[config.mk]
export PLATFORM = asap7
export DESIGN_NAME = sig_mmio_ctrl
export DESIGN_NICKNAME = d
export VERILOG_FILES = /design/src/rtl/sig_mmio_ctrl.sv
export SDC_FILE = /design/constraint.sdc
export NUM_CORES = 1
export LEC_CHECK = 0
export BUFFER_PORTS_ARGS = -buffer_cell BUFx2_ASAP7_75t_R
export CORE_UTILIZATION = 60
export CORNER = TC
export CTS_CLUSTER_DIAMETER = 30
export DETAILED_ROUTE_END_ITERATION = 12
export PLACE_DENSITY = 0.81
export SLEW_MARGIN = 20
export SYNTH_ARGS = -nofsm -noshare
export SYNTH_HDL_FRONTEND = slang
export SYNTH_SLANG_ARGS = --single-unit
[constraint.sdc]
# times in ps, capacitances in fF
create_clock -name clk_i -period 610 [get_ports clk_i]
set_input_delay 30.5 -clock clk_i [delete_from_list [all_inputs] [get_ports clk_i]]
set_output_delay 30.5 -clock clk_i [all_outputs]
set_load 10 [all_outputs]
[src/rtl/sig_mmio_ctrl.sv]
// sig_mmio_ctrl: signature MMIO decode, register-dump FIFO and stop/SIMLEN run sequencing.
// Optional macro SIG_TRAP_STOP_EN makes a trap-signature write end the run like a stop write.
module sig_mmio_ctrl #(
    parameter logic [63:0] ADDR_STOP  = 64'h0,
    parameter logic [63:0] ADDR_TRAP  = 64'h8,
    parameter logic [63:0] ADDR_IREG  = 64'h10,
    parameter logic [63:0] ADDR_FREG  = 64'h18,
    parameter int          STOP_DELAY = 50,
    parameter int          FIFO_DEPTH = 8,
    parameter int          CNT_W      = 32
) (
    input  logic             clk_i,
    input  logic             rst_i,
    input  logic             mem_req_i,
    input  logic             mem_we_i,
    input  logic [63:0]      mem_addr_i,
    input  logic [63:0]      mem_wdata_i,
    input  logic [CNT_W-1:0] simlen_i,
    output logic             dump_valid_o,
    input  logic             dump_ready_i,
    output logic             dump_is_fp_o,
    output logic [4:0]       dump_idx_o,
    output logic [63:0]      dump_data_o,
    output logic             overflow_o,
    output logic             done_o,
    output logic [1:0]       cause_o,
    output logic [CNT_W-1:0] cycle_cnt_o
);
    localparam int AW = $clog2(FIFO_DEPTH);
`ifdef SIG_TRAP_STOP_EN
    localparam logic TRAP_EN = 1'b1;
`else
    localparam logic TRAP_EN = 1'b0;
`endif

    typedef enum logic [1:0] {RUN, STOPPING, DRAIN, DONE} state_t;

    state_t        state;
    logic [31:0]   stop_cnt;
    logic [4:0]    int_idx, fp_idx;
    logic [69:0]   mem [FIFO_DEPTH];
    logic [AW-1:0] rd_ptr, wr_ptr;
    logic [AW:0]   count;
    logic          wr, run, stop_hit, trap_hit, ireg_hit, freg_hit, push, pop, full, push_ok, sim_exp;

    assign wr       = mem_req_i & mem_we_i;
    assign run      = state == RUN;
    assign stop_hit = run & wr & (mem_addr_i == ADDR_STOP);
    assign trap_hit = TRAP_EN & run & wr & (mem_addr_i == ADDR_TRAP);
    assign ireg_hit = run & wr & (mem_addr_i == ADDR_IREG);
    assign freg_hit = run & wr & (mem_addr_i == ADDR_FREG);
    assign push     = ireg_hit | freg_hit;
    assign full     = count == (AW+1)'(FIFO_DEPTH);
    assign dump_valid_o = count != '0;
    assign pop      = dump_valid_o & dump_ready_i;
    assign push_ok  = push & (~full | pop);
    assign sim_exp  = (simlen_i != '0) && (cycle_cnt_o == simlen_i - CNT_W'(1));
    // Head fields read as zero while the FIFO is empty so reset leaves every output at 0.
    assign {dump_is_fp_o, dump_idx_o, dump_data_o} = dump_valid_o ? mem[rd_ptr] : 70'd0;

    always_ff @(posedge clk_i)
        if (push_ok) mem[wr_ptr] <= {freg_hit, freg_hit ? fp_idx : int_idx, mem_wdata_i};

    always_ff @(posedge clk_i or posedge rst_i) begin
        if (rst_i) begin
            state       <= RUN;
            stop_cnt    <= 32'(STOP_DELAY);
            int_idx     <= 5'd1;
            fp_idx      <= 5'd0;
            rd_ptr      <= '0;
            wr_ptr      <= '0;
            count       <= '0;
            overflow_o  <= 1'b0;
            done_o      <= 1'b0;
            cause_o     <= 2'd0;
            cycle_cnt_o <= '0;
        end else begin
            if (push_ok) wr_ptr <= wr_ptr + AW'(1);
            if (pop) rd_ptr <= rd_ptr + AW'(1);
            count <= count + (AW+1)'(push_ok) - (AW+1)'(pop);
            if (push & ~push_ok) overflow_o <= 1'b1;
            // Indices advance on every accepted-by-decode dump, dropped or not.
            if (ireg_hit) int_idx <= (int_idx == 5'd31) ? 5'd1 : int_idx + 5'd1;
            if (freg_hit) fp_idx <= fp_idx + 5'd1;
            case (state)
                RUN:
                    if (stop_hit | trap_hit) begin
                        state   <= STOPPING;
                        cause_o <= trap_hit ? 2'd3 : 2'd1;
                    end else if (sim_exp) begin
                        state   <= DRAIN;
                        cause_o <= 2'd2;
                    end else begin
                        cycle_cnt_o <= cycle_cnt_o + CNT_W'(~&cycle_cnt_o);
                    end
                STOPPING: begin
                    stop_cnt <= stop_cnt - 32'd1;
                    if (stop_cnt <= 32'd1) state <= DRAIN;
                end
                DRAIN:
                    if (!dump_valid_o) begin
                        state  <= DONE;
                        done_o <= 1'b1;
                    end
                default: state <= DONE;
            endcase
        end
    end
endmodule

==> results_dict.tcl, run 1 <==
set metrics [dict create \
    peakVddDrop_v 0.00493 \
    period_minus_slack_ps 530 \
    drc 0 \
    cts.sinks 650 \
    cp.arrival_ps 499 \
    maxCapViolations 0 \
    syn_avg_cell_area_um2 0.129 \
    path_delay_family "buffers and inverters" \
    syn_area_um2 463 \
    firstDrtPassIters 4 \
    cp.depth 7 \
    ys_seq_area_frac 0.426 \
    via_count 32400 \
    yosys_warnings 1 \
    fmax_mhz 1890 \
    crit_chain "BUFx10, BUFx24, NAND2x1, OA211x2, OR3x1, AND3x1, BUFx2" \
    clk_pin_slew_ps 18 \
    clock-skew-final_ps 11.2 \
    rows 102 \
    worstSetupEndpointType "primary output" \
    port-buffer-count 271 \
    rrSetupSlack_ps 141 \
    p_leak_nw 498 \
    critPathRequiredTime_ps 580 \
    placedCellCount 3985 \
    cp-start-kind "flop" \
    holdWs_ps 4.05 \
    instances_no_fill 4282 \
    grt_pass1_wl_um 14700 \
    fin_util 0.674 \
    routed_wirelength_um 9370 \
    core_um2 763 \
    slew_headroom 0.334 \
    dpl.hpwl_um 5430 \
    ant_nets 0 \
    layout_common_cells "NAND2x1, DFFHQNx1, BUFx2, OA21x2, INVx1" \
    dieArea_um2 887 \
    num_antenna_cells 0 \
    fillCellCount 3986 \
    cp_num_buf_inv 3 \
    grt.total_usage 0.124 \
    slew_viol_final 0 \
    drt_iter0_markers 866 \
    critPathMaxStageDelay_ps 86 \
    postCtsSetupBuffers 0 \
    cp_max_fo 89 \
    ys_ff_latch 650 \
    clk_latency_ps 97 \
    cts-root-buf "BUFx8" \
    cts_max_level 2 \
    cts_resized 0 \
    die_w_um 29.8 \
    worst-r2r-cell-count 10 \
    cts_max_path_buffers 3 \
    grt_pass1_vias 28700 \
    synth.distinct_cells 33 \
    io_pins 272 \
    synth_cells 3584 \
    cts_tree "done" \
    routabilityCongestion 0.595 \
    drive_gt1_frac 0.366 \
    layout_commonest_cell "NAND2x1" \
    wl_per_cell_um 2.19 \
    die_y_um 29.8 \
    hp-class "input pin to flop" \
    fin_nets 4165 \
    cts_hold_buf 224 \
    hold_viol 0 \
    syn_to_final_growth_pct 11.0 \
    setup.worst_path.class "flop to primary output" \
    cts_buffers 35 \
    status "complete, no violations" \
    tns_ps 0 \
    min_period_over_period 0.868 \
    rsz0062_at_grt "false" \
    gr-total-overflow 0 \
    worst_slew_pin_slew_ps 213 \
    start_util 0.607 \
    hold_depth 4 \
    setup_violations 0 \
    grt_max_degree 172 \
    powerDensity_nw_per_um2 7690 \
    avgViaCountPerCell 7.56 \
    crit_slowest_cell "DFFASRHQNx1" \
    total_power_w 0.00395 \
]
==> per-stage QoR <==
step                instance area (um^2)  setup slack [ps]
global route                         514              85.2
detailed placement                   481              96.6
CTS                                  512               111
finish                               514              80.3
floorplan                            467               154
global placement                     481               102
==> layout make-up <==
type	count	area [um^2]	share of cell area
tap	256	7.46	0.0145
multi-input combinational	2332	232	0.451
inverter	342	15.0	0.0293
tie	90	3.94	0.00766
timing repair buffer	548	43.0	0.0836
clock inverter	6	0.773	0.00150
sequential	650	197	0.384
clock buffer	58	14.7	0.0287
==> flip-flops by register name, indices dropped and copies added (netlist names), 3 cells and up <==
register / count
stop_cnt: 32
count: 4
rd_ptr: 3
wr_ptr: 3
int_idx: 5
mem: 560
fp_idx: 5
cycle_cnt_o: 32
==> path summary, 6_finish.rpt <==
check	start	to
worst max-delay path	rd_ptr[0]$_DFFE_PP0P_	dump_data_o[18]
worst min-delay path	mem_wdata_i[14]	mem[6][14]$_DFFE_PP_
worst max register to register	cycle_cnt_o[1]$_DFFE_PP0P_	cycle_cnt_o[26]$_DFFE_PP0P_
worst min register to register	done_o$_DFFE_PP0P_	done_o$_DFFE_PP0P_
max in group asynchronous	rst_i	stop_cnt[5]$_DFFE_PP1P_
min in group asynchronous	rst_i	stop_cnt[1]$_DFFE_PP1P_
==> worst reg2reg max path: stages, from the launching register on <==
cell	delay [ps]
DFFASRHQNx1	87
XOR2x2	46
OR3x1	30
OA21x2	18
OR5x1	40
OR4x1	39
OR5x1	42
OR5x1	49
BUFx3	36
AND5x1	36
XNOR2x2	29
==> metal layers <==
| metal | track usage | wire (um) |
|---|---|---|
| M5 | 0.0172 | 172 |
| M6 | 0 | 0 |
| M7 | 0 | 0 |
| M2 | 0.306 | 3580 |
| M3 | 0.251 | 4530 |
| M4 | 0.0310 | 1090 |
==> logic make-up after synthesis <==
logic type | after synthesis | synth area share
XOR/XNOR | 124 | 0.0438
AND/OR/NAND/NOR | 1329 | 0.257
flip-flops | 650 | 0.426
other | 1 | 0.0000945
adder cells (fa/ha/maj) | 1 | 0.000441
AO/OA/AOI/OAI | 878 | 0.199
buffers and inverters | 601 | 0.0734
==> report_power, final <==
group | total [W] | switching [W] | internal [W]
Sequential | 0.00125 | 0.0000107 | 0.00124
Clock | 0.000949 | 0.000441 | 0.000508
Combinational | 0.00175 | 0.00109 | 0.000658
Total | 0.00395 | 0.00154 | 0.00241
==> synth_stat cells <==
cell type / n / area, um^2
OR2x2: 13 / 1.14
AOI21x1: 10 / 1.17
OA211x2: 280 / 32.7
OR4x1: 43 / 4.39
OAI22x1: 1 / 0.146
BUFx2: 254 / 18.5
BUFx6f: 1 / 0.146
NAND2x2: 1 / 0.146
NOR2x1: 156 / 13.6
AND4x2: 2 / 0.233
XOR2x2: 18 / 2.89
AND5x1: 6 / 0.700
OAI21x1: 11 / 1.28
XNOR2x2: 80 / 12.8
OR3x1: 187 / 16.4
DFFHQNx1: 560 / 163
OA22x2: 1 / 0.146
INVx1: 342 / 15.0
BUFx3: 3 / 0.262
OR5x1: 32 / 3.73
FAx1: 1 / 0.204
AO21x1: 144 / 12.6
AND4x1: 19 / 1.94
NAND2x1: 712 / 62.3
OA21x2: 431 / 44.0
BUFx4f: 1 / 0.117
AND3x1: 116 / 10.1
NOR3x1: 7 / 1.12
AND2x2: 32 / 2.80
XNOR2x1: 26 / 4.55
TIEHIx1: 1 / 0.0437
DFFASRHQNx1: 90 / 34.1
NAND3x1: 3 / 0.481
No activity file was read; power rests on OpenSTA's default activity.
==> run 2: changes to the inputs <==
Settings changed: BUFFER_PORTS_ARGS -buffer_cell BUFx2_ASAP7_75t_R to -buffer_cell BUFx3_ASAP7_75t_R.
==> run 2 against run 1 <==
  * Combinational power grew 3%
  * Clock power grew 0.9%
  * Total power grew 1.7%
  * Via count grew 0.75%
  * Design area grew 1.2%
  * Critical path type unchanged
  * Critical endpoint is now dump_data_o[37]
==> results_dict.tcl, run 2 (synthesized netlist as in run 1, its figures left out) <==
set metrics [dict create \
    fin_nets 4190 \
    worst-r2r-cell-count 7 \
    clk_pin_slew_ps 18 \
    syn_to_final_growth_pct 12.3 \
    maxCapViolations 0 \
    rsz0062_at_grt "false" \
    place_area_um2 484 \
    worstSetupEndpointType "primary output" \
    cts_buffers 36 \
    p_leak_nw 512 \
    die_w_um 29.8 \
    drc 0 \
    cp.arrival_ps 503 \
    cts.sinks 650 \
    slew_viol_final 0 \
    total_power_w 0.00402 \
    dieArea_um2 887 \
    cp_max_fo 96 \
    grt_max_degree 159 \
    p_switching_w 0.00156 \
    via_count 32600 \
    avgViaCountPerCell 7.57 \
    start_util 0.607 \
    die_y_um 29.8 \
    fmax_mhz 1880 \
    routabilityCongestion 0.595 \
    slew_headroom 0.111 \
    period_minus_slack_ps 533 \
    design_area_um2 520 \
    top_regs "mem (560), cycle_cnt_o (32), stop_cnt (32)" \
    routed_wirelength_um 9550 \
    hold_viol 0 \
    regArea_um2 197 \
    grt_pass1_vias 29200 \
    largest_register "mem" \
    share_comb_of_total_power 0.450 \
    fillCellCount 3964 \
    firstDrtPassIters 4 \
    grt.total_usage 0.127 \
    multi_input_area_um2 232 \
    min_period_over_period 0.874 \
    drive_gt1_frac 0.370 \
    clk_latency_ps 97 \
    dpl.hpwl_um 5370 \
    io_pins 272 \
    tns_ps 0 \
    pwr-share-clk 0.238 \
    drt_iter0_markers 738 \
    core_um2 763 \
    switching_share 0.388 \
    wl_per_cell_um 2.22 \
    cts_tree "done" \
    peakVddDrop_v 0.00490 \
    grt_pass1_wl_um 15000 \
    gr-total-overflow 0 \
    rrSetupSlack_ps 112 \
    clock-skew-final_ps 10.4 \
    hp-class "input pin to asynchronous set/reset pin" \
    cts_max_level 2 \
    intPower_w 0.00246 \
    largest_reg_flops 560 \
    setup.worst_path.class "flop to primary output" \
    powerDensity_nw_per_um2 7730 \
    cts_max_path_buffers 3 \
    num_antenna_cells 0 \
    cts-root-buf "BUFx8" \
    status "complete, no violations" \
    setup_violations 0 \
    ant_nets 0 \
    rows 102 \
    cp-start-kind "flop" \
    port-buffer-count 271 \
    layout_commonest_cell "NAND2x1" \
    instances_no_fill 4308 \
    placedCellCount 3978 \
    worst_slew_pin_slew_ps 284 \
    cts_resized 0 \
    layout_common_cells "NAND2x1, DFFHQNx1, OA21x2, INVx1, BUFx3" \
    seqPwrFrac 0.311 \
    critPathRequiredTime_ps 580 \
]
run 2: cell count changes in the layout (fill, tap and decap cells not counted), moves of 2 or more:
cell,change
BUFx4f,-3
BUFx2,-240
BUFx3,+268
BUFx6f,-7
BUFx24,+2
BUFx12f,+2
INVx3,+5
run 2: worst max-delay path, stage by stage (launching register included):
cell,delay (ps)
DFFASRHQNx1,73
BUFx6f,39
BUFx6f,56
NAND2x1,44
OA211x2,33
OR3x1,20
AND3x1,26
BUFx3,31
run 2: area by class of cell:
cell class	count	share of cell area
Multi-Input combinational cell	2332	0.445
Clock buffer	55	0.0278
Timing Repair Buffer	572	0.0942
Tie cell	90	0.00757
Clock inverter	11	0.00241
Inverter	342	0.0289
Sequential cell	650	0.380
Tap cell	256	0.0144
run 2: final timing paths:
path,to,startpoint
max in group asynchronous,stop_cnt[30]$_DFFE_PP0P_,rst_i
min in group clk_i,mem[2][14]$_DFFE_PP_,mem_wdata_i[14]
setup reg to reg,mem[4][43]$_DFFE_PP_,state[1]$_DFFE_PP0P_
setup / recovery,dump_data_o[37],rd_ptr[0]$_DFFE_PP0P_
hold / removal,stop_cnt[3]$_DFFE_PP0P_,rst_i
hold reg to reg,cause_o[0]$_DFFE_PP0P_,cause_o[0]$_DFFE_PP0P_
run 2: timing repair:
action,in CTS,in global routing
hold buffers,258,1
setup buffers,0,0
endpoints found under the hold margin,572,1
run 2: routing by layer:
metal | share of wire | routed length (um) | GRT usage | vias to the layer above
M1 | - | - | - | 12600
M2 | 0.38 | 3610 | 0.315 | 17800
M3 | 0.48 | 4570 | 0.254 | 2025
M4 | 0.12 | 1180 | 0.0312 | 180
M5 | 0.020 | 193 | 0.0195 | 0
M6 | 0 | 0 | 0 | 0
M7 | 0 | 0 | 0 | -
run 2: metrics by stage:
stage	hold WS (ps)	setup slack, ps	util
3_3_place_gp	56.1	82.5	0.634
5_1_grt	0.137	84.3	0.682
3_5_place_dp	57.0	78.2	0.634
2_1_floorplan	38.7	154	-
4_1_cts	0.0438	80.4	0.679
6_report	1.61	76.8	0.682
run 2: power groups by stage:
stage	combinational [W]	sequential [W]	clock, W
after floorplan	0.00144	0.00129	0
after global placement	0.00177	0.00129	0
after detailed placement	0.00177	0.00129	0
after CTS	0.00180	0.00125	0.000962
after global routing	0.00187	0.00125	0.000994
final	0.00181	0.00125	0.000958
==> run 3: changes to the inputs <==
Settings changed: ABC_AREA from default to 1.
==> run 3 against run 2 <==
  * Maximum frequency fell by 8.5%
  * Total power rose by 5.3%
  * Largest cell class unchanged
  * Synthesized cell count rose by 5.2%
  * Non-clock buffer count fell by 44
  * Die area rose by 5.2%
  * Setup slack got worse by 50 ps
  * Clock power fell by 2.4%
  * Critical path depth did not move
==> results_dict.tcl, run 3 <==
set metrics [dict create \
    syn_avg_cell_area_um2 0.130 \
    drive_gt1_frac 0.188 \
    top_regs "mem (560), cycle_cnt_o (32), stop_cnt (32)" \
    hold_depth 5 \
    cts.sinks 650 \
    crit_top_cell "AO21x1" \
    largest_reg_flops 560 \
    syn_to_final_growth_pct 9.92 \
    switching_share 0.407 \
    peakVddDrop_v 0.00596 \
    worst_slew_pin_slew_ps 299 \
    postCtsSetupBuffers 0 \
    ys_ff_latch 650 \
    async_flop_share 0.138 \
    holdWs_ps 4.82 \
    powerDensity_nw_per_um2 7880 \
    port-buffer-count 271 \
    synth_flop_cell "DFFHQNx1" \
    fin_nets 4288 \
    intPower_w 0.00251 \
    cp-start-kind "flop" \
    instances_no_fill 4411 \
    wl_per_cell_um 2.41 \
    share_comb_of_total_power 0.494 \
    grt_pass1_wl_um 16600 \
    die_w_um 30.5 \
    critPathRequiredTime_ps 580 \
    layout_commonest_cell "AO21x1" \
    synth_fa_ha_area_frac 0.000418 \
    dieArea_um2 933 \
    routabilityCongestion 0.569 \
    clk_latency_ps 95 \
    p_switching_w 0.00172 \
    cp.depth 7 \
    maxCapViolations 0 \
    yosysTopAreaCell "DFFHQNx1" \
    cp.arrival_ps 552 \
    num_antenna_cells 0 \
    cts_max_path_buffers 3 \
    synth_area_leaders "DFFHQNx1, AO21x1, OAI21x1, DFFASRHQNx1, BUFx2" \
    syn_area_um2 489 \
    synth_common_cells "AO21x1, OAI21x1, DFFHQNx1" \
    grt.total_usage 0.135 \
    slew_viol_final 0 \
    status "complete, no violations" \
    setup_slack_ps 27.2 \
    worstSetupEndpointType "primary output" \
    path_delay_family "buffers and inverters" \
    cp_num_buf_inv 3 \
    synthXorXnorAreaFrac 0.0368 \
    fmax_mhz 1720 \
    cts_buffers 36 \
    min_period_over_period 0.955 \
    place_ws_ps 111 \
    pwr-share-clk 0.221 \
    seqPwrFrac 0.285 \
    ys_seq_area_frac 0.404 \
    wl_m3_um 5240 \
    cp_max_fo 220 \
    clk_pin_slew_ps 22 \
    tns_ps 0 \
    start_util 0.605 \
    drt_iter0_markers 803 \
    synth_most_common_cell "AO21x1" \
    cts_max_level 2 \
    drc 0 \
    setup_violations 0 \
    routed_wirelength_um 10600 \
    hold_viol 0 \
    ant_nets 0 \
    io_pins 272 \
    rrSetupSlack_ps 111 \
    crit_slowest_cell "BUFx10" \
    avgViaCountPerCell 8.01 \
    critPathMaxStageDelay_ps 82 \
    period_minus_slack_ps 583 \
    worst-r2r-cell-count 10 \
    synth_compound_area_frac 0.388 \
    cts-root-buf "BUFx8" \
    crit_chain "BUFx3, BUFx10, AO21x1, AO21x1, AO21x1, AOI21x1, BUFx3" \
    r2r-end "mem[0][12]$_DFFE_PP_" \
    synth_top_area_frac 0.334 \
    synth.distinct_cells 31 \
    placedCellCount 4139 \
    via_count 35300 \
    setup.worst_path.class "flop to primary output" \
    hold_path_startpoint "dump_ready_i" \
    wl_m2_um 3740 \
    cts_tree "done" \
    largest_register "mem" \
    slew_headroom 0.0667 \
    hold_path_end "overflow_o$_DFFE_PP0P_" \
    dpl.hpwl_um 6210 \
    synth_comb_area_leader "compound AO/OA/AOI/OAI gates" \
    grt_max_degree 221 \
    die_y_um 30.5 \
    core_um2 808 \
    top_layer "M5" \
    rsz0062_at_grt "false" \
    gr-total-overflow 0 \
    rows 105 \
    synth-simple-area-share 0.0983 \
    clock-skew-final_ps 10.7 \
    p_leak_nw 487 \
    firstDrtPassIters 4 \
    grt_pass1_vias 32500 \
    m4_length_um 1480 \
    hp-class "input pin to flop" \
    rr_startpoint "state[1]$_DFFE_PP0P_" \
    synth_cells 3770 \
    startpoint "rd_ptr[0]$_DFFE_PP0P_" \
    layout_common_cells "AO21x1, OAI21x1, DFFHQNx1, BUFx3, INVx1" \
    yosys_warnings 1 \
]
==> run 3: changes by cell type after synthesis, moves of 82 or more <==
cell	previous run	this run
OA21x2	431	8
AND3x1	116	29
AO21x1	144	1214
OAI21x1	11	619
INVx1	342	260
OR3x1	187	21
NAND2x1	712	137
OA211x2	280	0
==> run 3: per-stage QoR <==
stage          power [W]  utilization  cell area (um^2)
2_1_floorplan    0.00294            -               493
3_3_place_gp     0.00332        0.627               507
3_5_place_dp     0.00332        0.627               507
4_1_cts          0.00424        0.664               536
5_1_grt          0.00434        0.665               537
6_report         0.00423        0.665               537
==> run 3: worst reg2reg max path: stages, from the launching register on <==
cell	delay, ps
DFFASRHQNx1	75
AND2x2	38
AND3x1	20
NAND2x1	21
INVx1	21
NAND2x1	21
NOR2x1	29
AND3x1	46
BUFx6f	47
AO21x1	145
OAI21x1	10
==> run 3: timing repair <==
item / in CTS / in global routing
hold buffers: 204 / 2
endpoints found under the hold margin: 572 / 3
resized for setup: 0 / 0
==> run 3: logic make-up (layout without fill, tap and decap cells) <==
logic type               count (synthesis)  count (layout)
flip-flops                             650             650
buffers and inverters                  585             874
other                                    1              90
adder cells (fa/ha/maj)                  1               1
AND/OR/NAND/NOR                        493             493
XOR/XNOR                               112             112
AO/OA/AOI/OAI                         1928            1928
==> run 3: cell type report <==
type                    count  area (um^2)
multi-input cells        2534          256
clock inverters             9        0.816
flip-flops and latches    650          197
clock buffers              55         14.1
inverters                 282         12.8
repair buffers            528         44.8
well taps                 263         7.67
tie cells                  90         3.94
fillers                  4138          271
==> run 3: metal layers <==
metal | vias to the layer above | track usage
M1 | 13400 | -
M6 | 0 | 0
M2 | 19300 | 0.329
M4 | 221 | 0.0322
M3 | 2388 | 0.279
M5 | 0 | 0.0162
M7 | - | 0
==> run 3: worst max path at each step <==
stage                                             end
final                                 dump_data_o[10]
after global routing                  dump_data_o[13]
after CTS                             dump_data_o[17]
after detailed placement  cycle_cnt_o[13]$_DFFE_PP0P_
after global placement    cycle_cnt_o[21]$_DFFE_PP0P_
after floorplan           cycle_cnt_o[15]$_DFFE_PP0P_
==> run 3: power by group through the flow <==
stage                     Sequential [W]  Combinational, W  Clock, W
after detailed placement         0.00125           0.00207         0
after floorplan                  0.00125           0.00170         0
final                            0.00121           0.00209  0.000935
after CTS                        0.00121           0.00209  0.000938
after global placement           0.00125           0.00207         0
after global routing             0.00121           0.00216  0.000972
